`config.mk`:
```
export PLATFORM = asap7
export DESIGN_NAME = ps2_kb_receiver
export DESIGN_NICKNAME = d
export VERILOG_FILES = /design/src/rtl/ps2_kb_receiver.sv
export SDC_FILE = /design/constraint.sdc
export NUM_CORES = 1
export LEC_CHECK = 0
export BUFFER_PORTS_ARGS = -buffer_cell BUFx2_ASAP7_75t_R
export CAP_MARGIN = 20
export CORE_UTILIZATION = 65
export CORNER = TC
export CTS_BUF_LIST = BUFx4_ASAP7_75t_R BUFx8_ASAP7_75t_R
export CTS_CLUSTER_SIZE = 10
export DETAILED_ROUTE_END_ITERATION = 10
export GPL_TIMING_DRIVEN = 0
export PLACE_DENSITY = 0.86
export SLEW_MARGIN = 20
export SYNTH_ARGS = -nofsm -noshare
export SYNTH_HDL_FRONTEND = slang
export SYNTH_SLANG_ARGS = --single-unit
```
`constraint.sdc`:
```
# times in ps, capacitances in fF
create_clock -name Clock -period 860 [get_ports Clock]
set_input_delay 258 -clock Clock [delete_from_list [all_inputs] [get_ports Clock]]
set_output_delay 258 -clock Clock [all_outputs]
set_load 1 [all_outputs]
```
`src/rtl/ps2_kb_receiver.sv`:
```
`default_nettype none
// ==========================================================================
// ps2_kb_receiver : PS/2 keyboard device-to-host frame receiver (sync, filter, FSM)
// Optional PS2_BREAK_FILTER_EN: F0-prefixed break codes are reported as 8'h00
// Revision 1.0
// ==========================================================================
module ps2_kb_receiver #(
  parameter int SYNC_STAGES    = 2,
  parameter int FILTER_LEN     = 4,
  parameter int TIMEOUT_CYCLES = 10000
) (
  input  logic       Clock,
  input  logic       Reset,
  input  logic       PS2_Clk,
  input  logic       PS2_Data,
  output logic [7:0] Kb_Byte,
  output logic       Kb_Valid,
  output logic       Kb_Error,
  output logic       Kb_Busy
);

  localparam int FCW = (FILTER_LEN > 1) ? $clog2(FILTER_LEN) : 1;
  localparam int TCW = $clog2(TIMEOUT_CYCLES + 1);

  localparam logic [1:0] c_IDLE   = 2'd0;
  localparam logic [1:0] c_DATA   = 2'd1;
  localparam logic [1:0] c_PARITY = 2'd2;
  localparam logic [1:0] c_STOP   = 2'd3;

  logic [SYNC_STAGES-1:0] clk_sync_q, dat_sync_q;
  logic                   filt_q, fall_q;
  logic [FCW-1:0]         fcnt_q;
  logic                   w_clk_s, w_dat_s;

  assign w_clk_s = clk_sync_q[SYNC_STAGES-1];
  assign w_dat_s = dat_sync_q[SYNC_STAGES-1];

  // Idle PS/2 lines are high, so synchronisers and filter reset to 1.
  always_ff @(posedge Clock or posedge Reset) begin
    if (Reset) begin
      clk_sync_q <= '1;
      dat_sync_q <= '1;
      filt_q     <= 1'b1;
      fcnt_q     <= '0;
      fall_q     <= 1'b0;
    end else begin
      clk_sync_q <= {clk_sync_q[SYNC_STAGES-2:0], PS2_Clk};
      dat_sync_q <= {dat_sync_q[SYNC_STAGES-2:0], PS2_Data};
      fall_q     <= 1'b0;
      if (w_clk_s == filt_q) begin
        fcnt_q <= '0;
      end else if (fcnt_q == FCW'(FILTER_LEN - 1)) begin
        filt_q <= w_clk_s;
        fcnt_q <= '0;
        fall_q <= ~w_clk_s;
      end else begin
        fcnt_q <= fcnt_q + FCW'(1);
      end
    end
  end

  logic [1:0]     state_q, state_d;
  logic [7:0]     shift_q, shift_d;
  logic [2:0]     bcnt_q, bcnt_d;
  logic           par_q, par_d;
  logic [TCW-1:0] to_q, to_d;
  logic [7:0]     byte_q, byte_d;
  logic           valid_q, valid_d;
  logic           err_q, err_d;
  logic           w_timeout;
`ifdef PS2_BREAK_FILTER_EN
  logic           bp_q, bp_d;
`endif

  // A Fall in the same cycle always takes priority over the timeout.
  assign w_timeout = (state_q != c_IDLE) && !fall_q && (to_q == TCW'(TIMEOUT_CYCLES - 1));

  always_ff @(posedge Clock or posedge Reset) begin
    if (Reset) begin
      state_q <= c_IDLE;
      shift_q <= '0;
      bcnt_q  <= '0;
      par_q   <= 1'b0;
      to_q    <= '0;
      byte_q  <= '0;
      valid_q <= 1'b0;
      err_q   <= 1'b0;
`ifdef PS2_BREAK_FILTER_EN
      bp_q    <= 1'b0;
`endif
    end else begin
      state_q <= state_d;
      shift_q <= shift_d;
      bcnt_q  <= bcnt_d;
      par_q   <= par_d;
      to_q    <= to_d;
      byte_q  <= byte_d;
      valid_q <= valid_d;
      err_q   <= err_d;
`ifdef PS2_BREAK_FILTER_EN
      bp_q    <= bp_d;
`endif
    end
  end

  always_comb begin
    state_d = state_q;
    if (fall_q) begin
      case (state_q)
        c_IDLE:   if (!w_dat_s) state_d = c_DATA;
        c_DATA:   if (bcnt_q == 3'd7) state_d = c_PARITY;
        c_PARITY: state_d = c_STOP;
        default:  state_d = c_IDLE;
      endcase
    end else if (w_timeout) begin
      state_d = c_IDLE;
    end
  end

  always_comb begin
    shift_d = shift_q;
    bcnt_d  = bcnt_q;
    par_d   = par_q;
    byte_d  = byte_q;
    valid_d = 1'b0;
    err_d   = 1'b0;
    to_d    = (fall_q || state_q == c_IDLE) ? '0 : to_q + TCW'(1);
`ifdef PS2_BREAK_FILTER_EN
    bp_d    = bp_q;
`endif
    if (fall_q) begin
      case (state_q)
        c_IDLE: begin
          if (!w_dat_s) begin
            shift_d = '0;
            bcnt_d  = '0;
          end else begin
            err_d = 1'b1;
          end
        end
        c_DATA: begin
          shift_d = {w_dat_s, shift_q[7:1]};
          bcnt_d  = bcnt_q + 3'd1;
        end
        c_PARITY: par_d = w_dat_s;
        default: begin
          if (w_dat_s && (^{shift_q, par_q})) begin
`ifdef PS2_BREAK_FILTER_EN
            if (shift_q == 8'hF0 && !bp_q) begin
              bp_d = 1'b1;
            end else if (bp_q) begin
              bp_d    = 1'b0;
              byte_d  = 8'h00;
              valid_d = 1'b1;
            end else begin
              byte_d  = shift_q;
              valid_d = 1'b1;
            end
`else
            byte_d  = shift_q;
            valid_d = 1'b1;
`endif
          end else begin
            err_d = 1'b1;
`ifdef PS2_BREAK_FILTER_EN
            bp_d  = 1'b0;
`endif
          end
        end
      endcase
    end else if (w_timeout) begin
      err_d   = 1'b1;
      shift_d = '0;
      bcnt_d  = '0;
      to_d    = '0;
`ifdef PS2_BREAK_FILTER_EN
      bp_d    = 1'b0;
`endif
    end
  end

  assign Kb_Byte  = byte_q;
  assign Kb_Valid = valid_q;
  assign Kb_Error = err_q;
  assign Kb_Busy  = (state_q != c_IDLE);

endmodule
`default_nettype wire

```
==> impl_metrics.toml, run 1 <==
[floorplanning]
die_h_um = 9.02
die-area_sq_um = 81.3
io_pins = 15
start_util_pct = 68.1
rows = 25
core_area_sq_um = 47.0
dieWidth_um = 9.02

[outcome]
outcome = "finished clean"

[synthesis]
synth.most_common_cell = "DFFASRHQNx1"
synthCells = 195
ys.flop_type = "DFFASRHQNx1"
yosysWarnings = 1
syn_avg_cell_area_sq_um = 0.164
ys_types = 29
yosys-top-cells-count = "DFFASRHQNx1, INVx1, AND3x1, NAND2x1, OA21x2"
yosys.area.top_type = "DFFASRHQNx1"
synth_top_area_share_pct = 54.5
ys_seq_area_share_pct = 54.5
synth_area_leaders = "DFFASRHQNx1, AND3x1, NAND2x1"
synthesis.area_sq_um = 32.0
async_flop_share_pct = 100
yosys_register_bits = 46

[route]
ant_nets = 0
firstDrtPassIters = 3
viasPerCell = 6.20
drtIter0Drc = 48
routedWlPerCell_um = 1.44
wirelength_um = 451
num_vias = 1941
route.detailed.drc = 0

[clocking]
cts_buffers = 5
cts_tree = "done"
hold_buffers = 0
clk_pin_slew_ps = 25
clk_latency_ps = 57
cts.sinks = 46
cts_buffer_depth = 2
h-tree-depth = 2
clockRootBuffer = "BUFx4"
ctsResizeCount = 0
cts_setup_buffers = 0

[setup_path]
crit_buf_inv = 2
r2r_slack_ps = 521
path_cells = "BUFx2, NAND2x1, BUFx2"
path_common_cell = "BUFx2"
crit_path_top_delay_cell = "DFFASRHQNx1"
crit_fanout = 10
end_kind = "primary output"
cp-start-kind = "flip-flop"
cp_top_family = "buffers and inverters"
critPathArrivalTime_ps = 205
slowest_delay_ps = 58
critPathKind = "reg -> out"
worstPathRequired_ps = 602

[sta]
min_period_ps = 463
tns_ps = 0
final_max_slew_viol_count = 0
finalHoldViolCount = 0
fin_worst_skew_ps = 3.23
worstMarginPinSlew_ps = 111
setup_viol = 0
finalWorstSetupSlack_ps = 397
timing.hold.ws_ps = 47.0
min_period_over_period_pct = 53.8
timing.fmax_ghz = 2.16
grt_setup_unrepaired = "no"
slew_headroom_pct = 65.4

[placement]
dp_slack_ps = 461
place.gp.congestion = 0.540
place_area_sq_um = 36.8
numPortBuffers = 14
dp_hpwl_um = 334

[grt]
grt_pass1_wl_um = 788
grt_pass1_vias = 1804
grt_max_degree = 25
grtUsageTotal_pct = 7.55
overflow = 0

[finish]
syn2layout_area_growth_pct = 17.5
post-route-cell-area_sq_um = 37.6
antenna_cells = 0
nFillCells = 215
fin_util_pct = 80.0
final_nets = 266
layout-drive-gt1-share_pct = 25.9

[pwr]
ir_drop_mv = 0.929
p_leak_nw = 25.6
p_per_area_nw_per_um2 = 3380

[flow_run]
drv_cap = 0

[worst_hold_path]
hp-class = "reg -> reg"
[per-layer routing]
layer / vias to the layer above / share of wire (%) / routed length, um / GRT usage (%)
M7: - / 0 / 0 / 0
M6: 0 / 0 / 0 / 0
M5: 0 / 1.3 / 6 / 1.74
M4: 9 / 11 / 48 / 2.45
M3: 104 / 52 / 233 / 15.2
M2: 1090 / 36 / 163 / 17.6
M1: 738 / - / - / -
[final timing paths]
path / startpoint / endpoint / cells after the start
worst min register to register: clk_sync_q[0] / clk_sync_q[1] / 1
worst max register to register: to_q[0] / to_q[13] / 6
min in group asynchronous: Reset / to_q[10] / 2
worst max-delay path: state_q[0] / Kb_Busy / 3
worst min-delay path: clk_sync_q[0] / clk_sync_q[1] / 1
max in group asynchronous: Reset / filt_q / 3
[registers in the layout (all words and copies together) (netlist names)]
register and cells:
to_q 14, Kb_Byte 8, shift_q 8, bcnt_q 3
clk_sync_q 2, dat_sync_q 2, fcnt_q 2, state_q 2
Kb_Error 1, Kb_Valid 1, fall_q 1, filt_q 1
par_q 1
[cell type report]
type                    instances  area [sq um]  area share [%]
clock buffers                   6         0.685            1.82
clock inverters                 2         0.146           0.388
multi-input cells             120          13.1            34.8
plain buffers                   6         0.452            1.20
flip-flops and latches         46          17.4            46.4
repair buffers                 15          1.34            3.57
well taps                      50          1.46            3.88
tie cells                      46          2.01            5.35
inverters                      22         0.977            2.60
[stage by stage]
stage / instances / total power, mW
after floorplan: 240 / 0.0882
after global placement: 304 / 0.0924
after detailed placement: 305 / 0.0934
after CTS: 313 / 0.128
after global routing: 313 / 0.132
final: 313 / 0.127
[report_power, final]
part           leakage (nW)  internal [mW]  switching (mW)  total, mW
Combinational          17.8         0.0178          0.0199     0.0377
Sequential             6.79         0.0480         0.00669     0.0547
Clock                 0.989         0.0154          0.0194     0.0348
[kinds of logic (layout without fill, tap and decap cells)]
logic type             count (synthesis)  in the layout  synth area share, %
other                                  1             46                0.137
flip-flops                            46             46                 54.5
AND/OR/NAND/NOR                       69             69                 20.5
AO/OA/AOI/OAI                         39             39                 14.4
buffers and inverters                 28             51                 4.42
XOR/XNOR                              12             12                 6.10
[cell usage in the layout, fill, tap and decap left out, types with 3 or more instances in the layout]
| master | n |
|---|---|
| DFFASRHQNx1 | 46 |
| TIEHIx1 | 46 |
| INVx1 | 21 |
| BUFx2 | 19 |
| NAND2x1 | 16 |
| AND3x1 | 16 |
| OA21x2 | 12 |
| AOI21x1 | 9 |
| OR3x1 | 8 |
| OAI22x1 | 8 |
| OR2x2 | 7 |
| XOR2x2 | 5 |
| XNOR2x2 | 5 |
| OAI21x1 | 5 |
| BUFx4 | 5 |
| NOR2x1 | 4 |
| AND4x1 | 4 |
| OR4x1 | 3 |
| AND2x2 | 3 |
No activity file was read; power rests on OpenSTA's default activity.
==> inputs of run 2 (changes only) <==
CORE_UTILIZATION = 62   (was 65)
PLACE_DENSITY = 0.83   (was 0.86)
clock period = 430 ps   (was 860 ps; I/O delays follow)
==> run 2 against run 1 <==
Clock-buffer cell count is 1 higher. Wire length is 0.44% lower. Total power is 97% higher. Global-route usage is 0.58 points lower. Clock power is 87% higher. Clock skew is 0.22 ps higher. Sequential share of layout area is 0.11 points lower. Combinational power is 100% higher. Cell count is 0.64% higher. Sequential cell count stayed put. Highest routed layer unchanged.
==> impl_metrics.toml, run 2 (synthesis results as in run 1) <==
[outcome]
outcome = "finished clean"

[setup_path]
cp-start-kind = "flip-flop"
critPathKind = "reg -> reg"
path_cells = "OR4x2, OR5x1, OR3x1, OR2x2, XNOR2x1, AND2x4"
crit_path_top_delay_cell = "DFFASRHQNx1"
worstPathRequired_ps = 472
crit_fanout = 7
reg2regPathDepth = 6
slowest_delay_ps = 80
cp_top_family = "simple AND/OR/NAND/NOR gates"
crit_buf_inv = 0
end_kind = "flip-flop"
crit_cells = 6
critPathArrivalTime_ps = 381

[clocking]
hold_buffers = 0
cts_buffers = 5
cts_tree = "done"
h-tree-depth = 2
cts.sinks = 46
clk_latency_ps = 56
cts_buffer_depth = 2
ctsResizeCount = 0
clk_pin_slew_ps = 23
cts_setup_buffers = 0
clockRootBuffer = "BUFx4"

[route]
route.detailed.drc = 0
viasPerCell = 6.07
firstDrtPassIters = 4
ant_nets = 0
drtIter0Drc = 40
wirelength_um = 449
num_vias = 1912
routedWlPerCell_um = 1.43

[finish]
layout-drive-gt1-share_pct = 25.9
antenna_cells = 0
regMostFlops = "to_q"
layout_common_cells = "DFFASRHQNx1, TIEHIx1, INVx1"
nFillCells = 241
largest_register_ffs = 14
syn2layout_area_growth_pct = 17.8
final_nets = 267

[sta]
timing.hold.ws_ps = 47.5
final_max_slew_viol_count = 0
min_period_ps = 338
setup_viol = 0
tns_ps = 0
worstMarginPinSlew_ps = 62.1
slew_headroom_pct = 80.6
timing.fmax_ghz = 2.96
finalHoldViolCount = 0
fin_worst_skew_ps = 3.45
min_period_over_period_pct = 78.7
grt_setup_unrepaired = "no"

[worst_hold_path]
holdPathStages = 1
hp-class = "reg -> reg"

[floorplanning]
dieWidth_um = 9.18
die-area_sq_um = 84.3
start_util_pct = 64.0
core_area_sq_um = 50.0
rows = 26
io_pins = 15
die_h_um = 9.18

[grt]
grt_pass1_wl_um = 779
grt_max_degree = 20
grt_pass1_vias = 1838
grtUsageTotal_pct = 6.98
overflow = 0

[flow_run]
drv_cap = 0

[pwr]
p_per_area_nw_per_um2 = 6640
ir_drop_mv = 1.73
p_leak_nw = 25.7

[placement]
numPortBuffers = 14
place.gp.congestion = 0.516
dp_hpwl_um = 344
run 2: final cells by class:
cell class | count | area, sq um | share of cell area (%)
tie cells | 46 | 2.01 | 5.34
plain buffers | 6 | 0.452 | 1.20
clock buffers | 7 | 0.714 | 1.89
well taps | 52 | 1.52 | 4.02
flip-flops and latches | 46 | 17.4 | 46.2
inverters | 22 | 0.977 | 2.59
multi-input cells | 120 | 13.1 | 34.8
repair buffers | 16 | 1.49 | 3.94
run 2: where the power goes:
part | switching, mW | internal, mW
clock | 0.0357 | 0.0293
sequential | 0.0134 | 0.0961
combinational | 0.0400 | 0.0359
total | 0.0891 | 0.161
run 2: path summary, 6_finish.rpt:
check / end / start / slack, ps
max: to_q[13] / to_q[0] / 92
min: dat_sync_q[1] / dat_sync_q[0] / 47
max reg2reg: to_q[13] / to_q[0] / 92
min reg2reg: dat_sync_q[1] / dat_sync_q[0] / 47
max in group asynchronous: dat_sync_q[1] / Reset / 280
min in group asynchronous: shift_q[3] / Reset / 79
run 2: stage by stage:
stage | area [sq um] | setup slack, ps | std cells | power, mW | utilization, %
floorplan | 34.0 | 113 | 240 | 0.176 | -
global placement | 36.5 | 59.1 | 306 | 0.185 | 73.0
detailed placement | 37.0 | 96.7 | 308 | 0.188 | 73.9
CTS | 37.7 | 93.6 | 315 | 0.252 | 75.3
global route | 37.7 | 84.5 | 315 | 0.259 | 75.3
finish | 37.7 | 91.8 | 315 | 0.250 | 75.3
run 2: metal layers:
metal / wire length, um / global-route usage [%] / part of all wire (%) / up-vias
M6: 0 / 0 / 0 / 0
M4: 28 / 2.11 / 6.2 / 15
M3: 237 / 13.9 / 53 / 80
M1: - / - / - / 739
M7: 0 / 0 / 0 / -
M2: 173 / 16.0 / 39 / 1078
M5: 10 / 2.20 / 2.2 / 0
==> inputs of run 3 (changes only) <==
clock period = 321 ps   (was 430 ps; I/O delays follow)
==> run 3 against run 2 <==
Sequential power up 30%. Global-route usage up 0.051 points. Core utilization up 1.0 points. Hold slack worse by 9.0 ps. First-iteration DRC count down 7.5%. Largest power group unchanged. Highest routed layer unchanged.
==> impl_metrics.toml, run 3 (synthesis results as in run 1) <==
[pwr]
total_power_mw = 0.341
p_leak_nw = 26.8
ir_drop_mv = 2.43
p_per_area_nw_per_um2 = 8920

[placement]
place_area_sq_um = 37.0
numPortBuffers = 14
place_inst = 308
place.gp.congestion = 0.516
dp_slack_ps = -12.3
dp_hpwl_um = 344

[setup_path]
rr_endpoint = "to_q[13]"
critPathArrivalTime_ps = 355
critPathKind = "reg -> reg"
endpoint = "to_q[13]"
cp-start-kind = "flip-flop"
end_kind = "flip-flop"
r2r-start = "to_q[2]"
worstPathRequired_ps = 363
reg2regPathDepth = 6
crit_fanout = 7
startpoint = "to_q[2]"
r2r_slack_ps = 9

[sta]
setup_viol = 0
fin_worst_skew_ps = 3.23
timing.hold.ws_ps = 38.5
slew_headroom_pct = 80.5
min_period_ps = 312
worstMarginPinSlew_ps = 62.4
timing.fmax_ghz = 3.20
min_period_over_period_pct = 97.3
final_max_slew_viol_count = 0
finalWorstSetupSlack_ps = 8.73
grt_setup_unrepaired = "no"
finalHoldViolCount = 0

[finish]
final_nets = 273
post-route-cell-area_sq_um = 38.2
layout-drive-gt1-share_pct = 27.5
largest_register_ffs = 14
layout_common_cells = "DFFASRHQNx1, TIEHIx1, INVx1"
final-seq-area_sq_um = 17.4
multi_input_area_sq_um = 13.1
syn2layout_area_growth_pct = 19.5
antenna_cells = 0
final_cells = 321
regMostFlops = "to_q"
nFillCells = 240

[floorplanning]
die_h_um = 9.18
rows = 26
dieWidth_um = 9.18
io_pins = 15
die-area_sq_um = 84.3
start_util_pct = 64.0
core_area_sq_um = 50.0

[route]
wirelength_um = 457
drtIter0Drc = 37
viasPerCell = 6.11
firstDrtPassIters = 4
ant_nets = 0
route.detailed.drc = 0
num_vias = 1962
routedWlPerCell_um = 1.42

[clocking]
clockRootBuffer = "BUFx4"
clk_pin_slew_ps = 23
clk_latency_ps = 56
cts_buffer_depth = 2
cts.sinks = 46
hold_buffers = 0
h-tree-depth = 2
cts_buffers = 5
cts_tree = "done"

[grt]
use_m2_pct = 16.0
overflow = 0
grt_pass1_wl_um = 784
use_m3_pct = 14.1
grt_pass1_vias = 1849
top_usage_layer = "M2"
grtUsageTotal_pct = 7.03
use_m4_pct = 2.11
grt_max_degree = 20

[flow_run]
drv_cap = 0

[outcome]
outcome = "finished clean"

[worst_hold_path]
hp-class = "in -> reg"
-- run 3: how the worst min path moves through the flow --
stage                             start       endpoint  slack (ps)  depth (start not counted)
after floorplan           clk_sync_q[0]  clk_sync_q[1]          47                          1
after global placement    dat_sync_q[0]  dat_sync_q[1]          47                          1
after detailed placement  dat_sync_q[0]  dat_sync_q[1]          49                          1
after CTS                      PS2_Data  dat_sync_q[0]          37                          1
after global routing           PS2_Data  dat_sync_q[0]          35                          1
final                          PS2_Data  dat_sync_q[0]          39                          1
-- run 3: power breakdown --
part | internal (mW) | leakage, nW | switching (mW) | total, mW
registers | 0.129 | 6.79 | 0.0147 | 0.143
logic | 0.0522 | 19.2 | 0.0583 | 0.110
clock network | 0.0393 | 0.836 | 0.0478 | 0.0871
total | 0.220 | 26.8 | 0.121 | 0.341
-- run 3: layout make-up --
| type | instances | area share [%] |
|---|---|---|
| Multi-Input combinational cell | 120 | 34.3 |
| Inverter | 22 | 2.56 |
| Timing Repair Buffer | 22 | 5.26 |
| Clock buffer | 7 | 1.87 |
| Tap cell | 52 | 3.97 |
| Sequential cell | 46 | 45.6 |
| Buffer | 6 | 1.18 |
| Tie cell | 46 | 5.26 |
-- run 3: critical path, cell delays in order (launching register included) --
cell	delay (ps)
DFFASRHQNx1	72
OR4x2	58
OR5x1	65
OR3x1	39
OR2x2	29
XNOR2x1	14
AND2x4	21
-- run 3: metrics by stage --
step                utilization (%)  setup TNS, ps
floorplan                         -              0
global placement               73.0          -91.9
detailed placement             73.9          -12.3
CTS                            75.7              0
global route                   76.4              0
finish                         76.4              0
-- run 3: routing by layer --
metal  wire [um]  vias up
M7             0        -
M6             0        0
M5             9        0
M4            27       13
M3           244       92
M2           175     1106
M1             -      751
-- run 3: what timing repair did --
item                                    CTS  global route
pin swaps                                 1             3
setup buffers                             2             4
resized for setup                         0             0
endpoints found under the setup margin    1             1
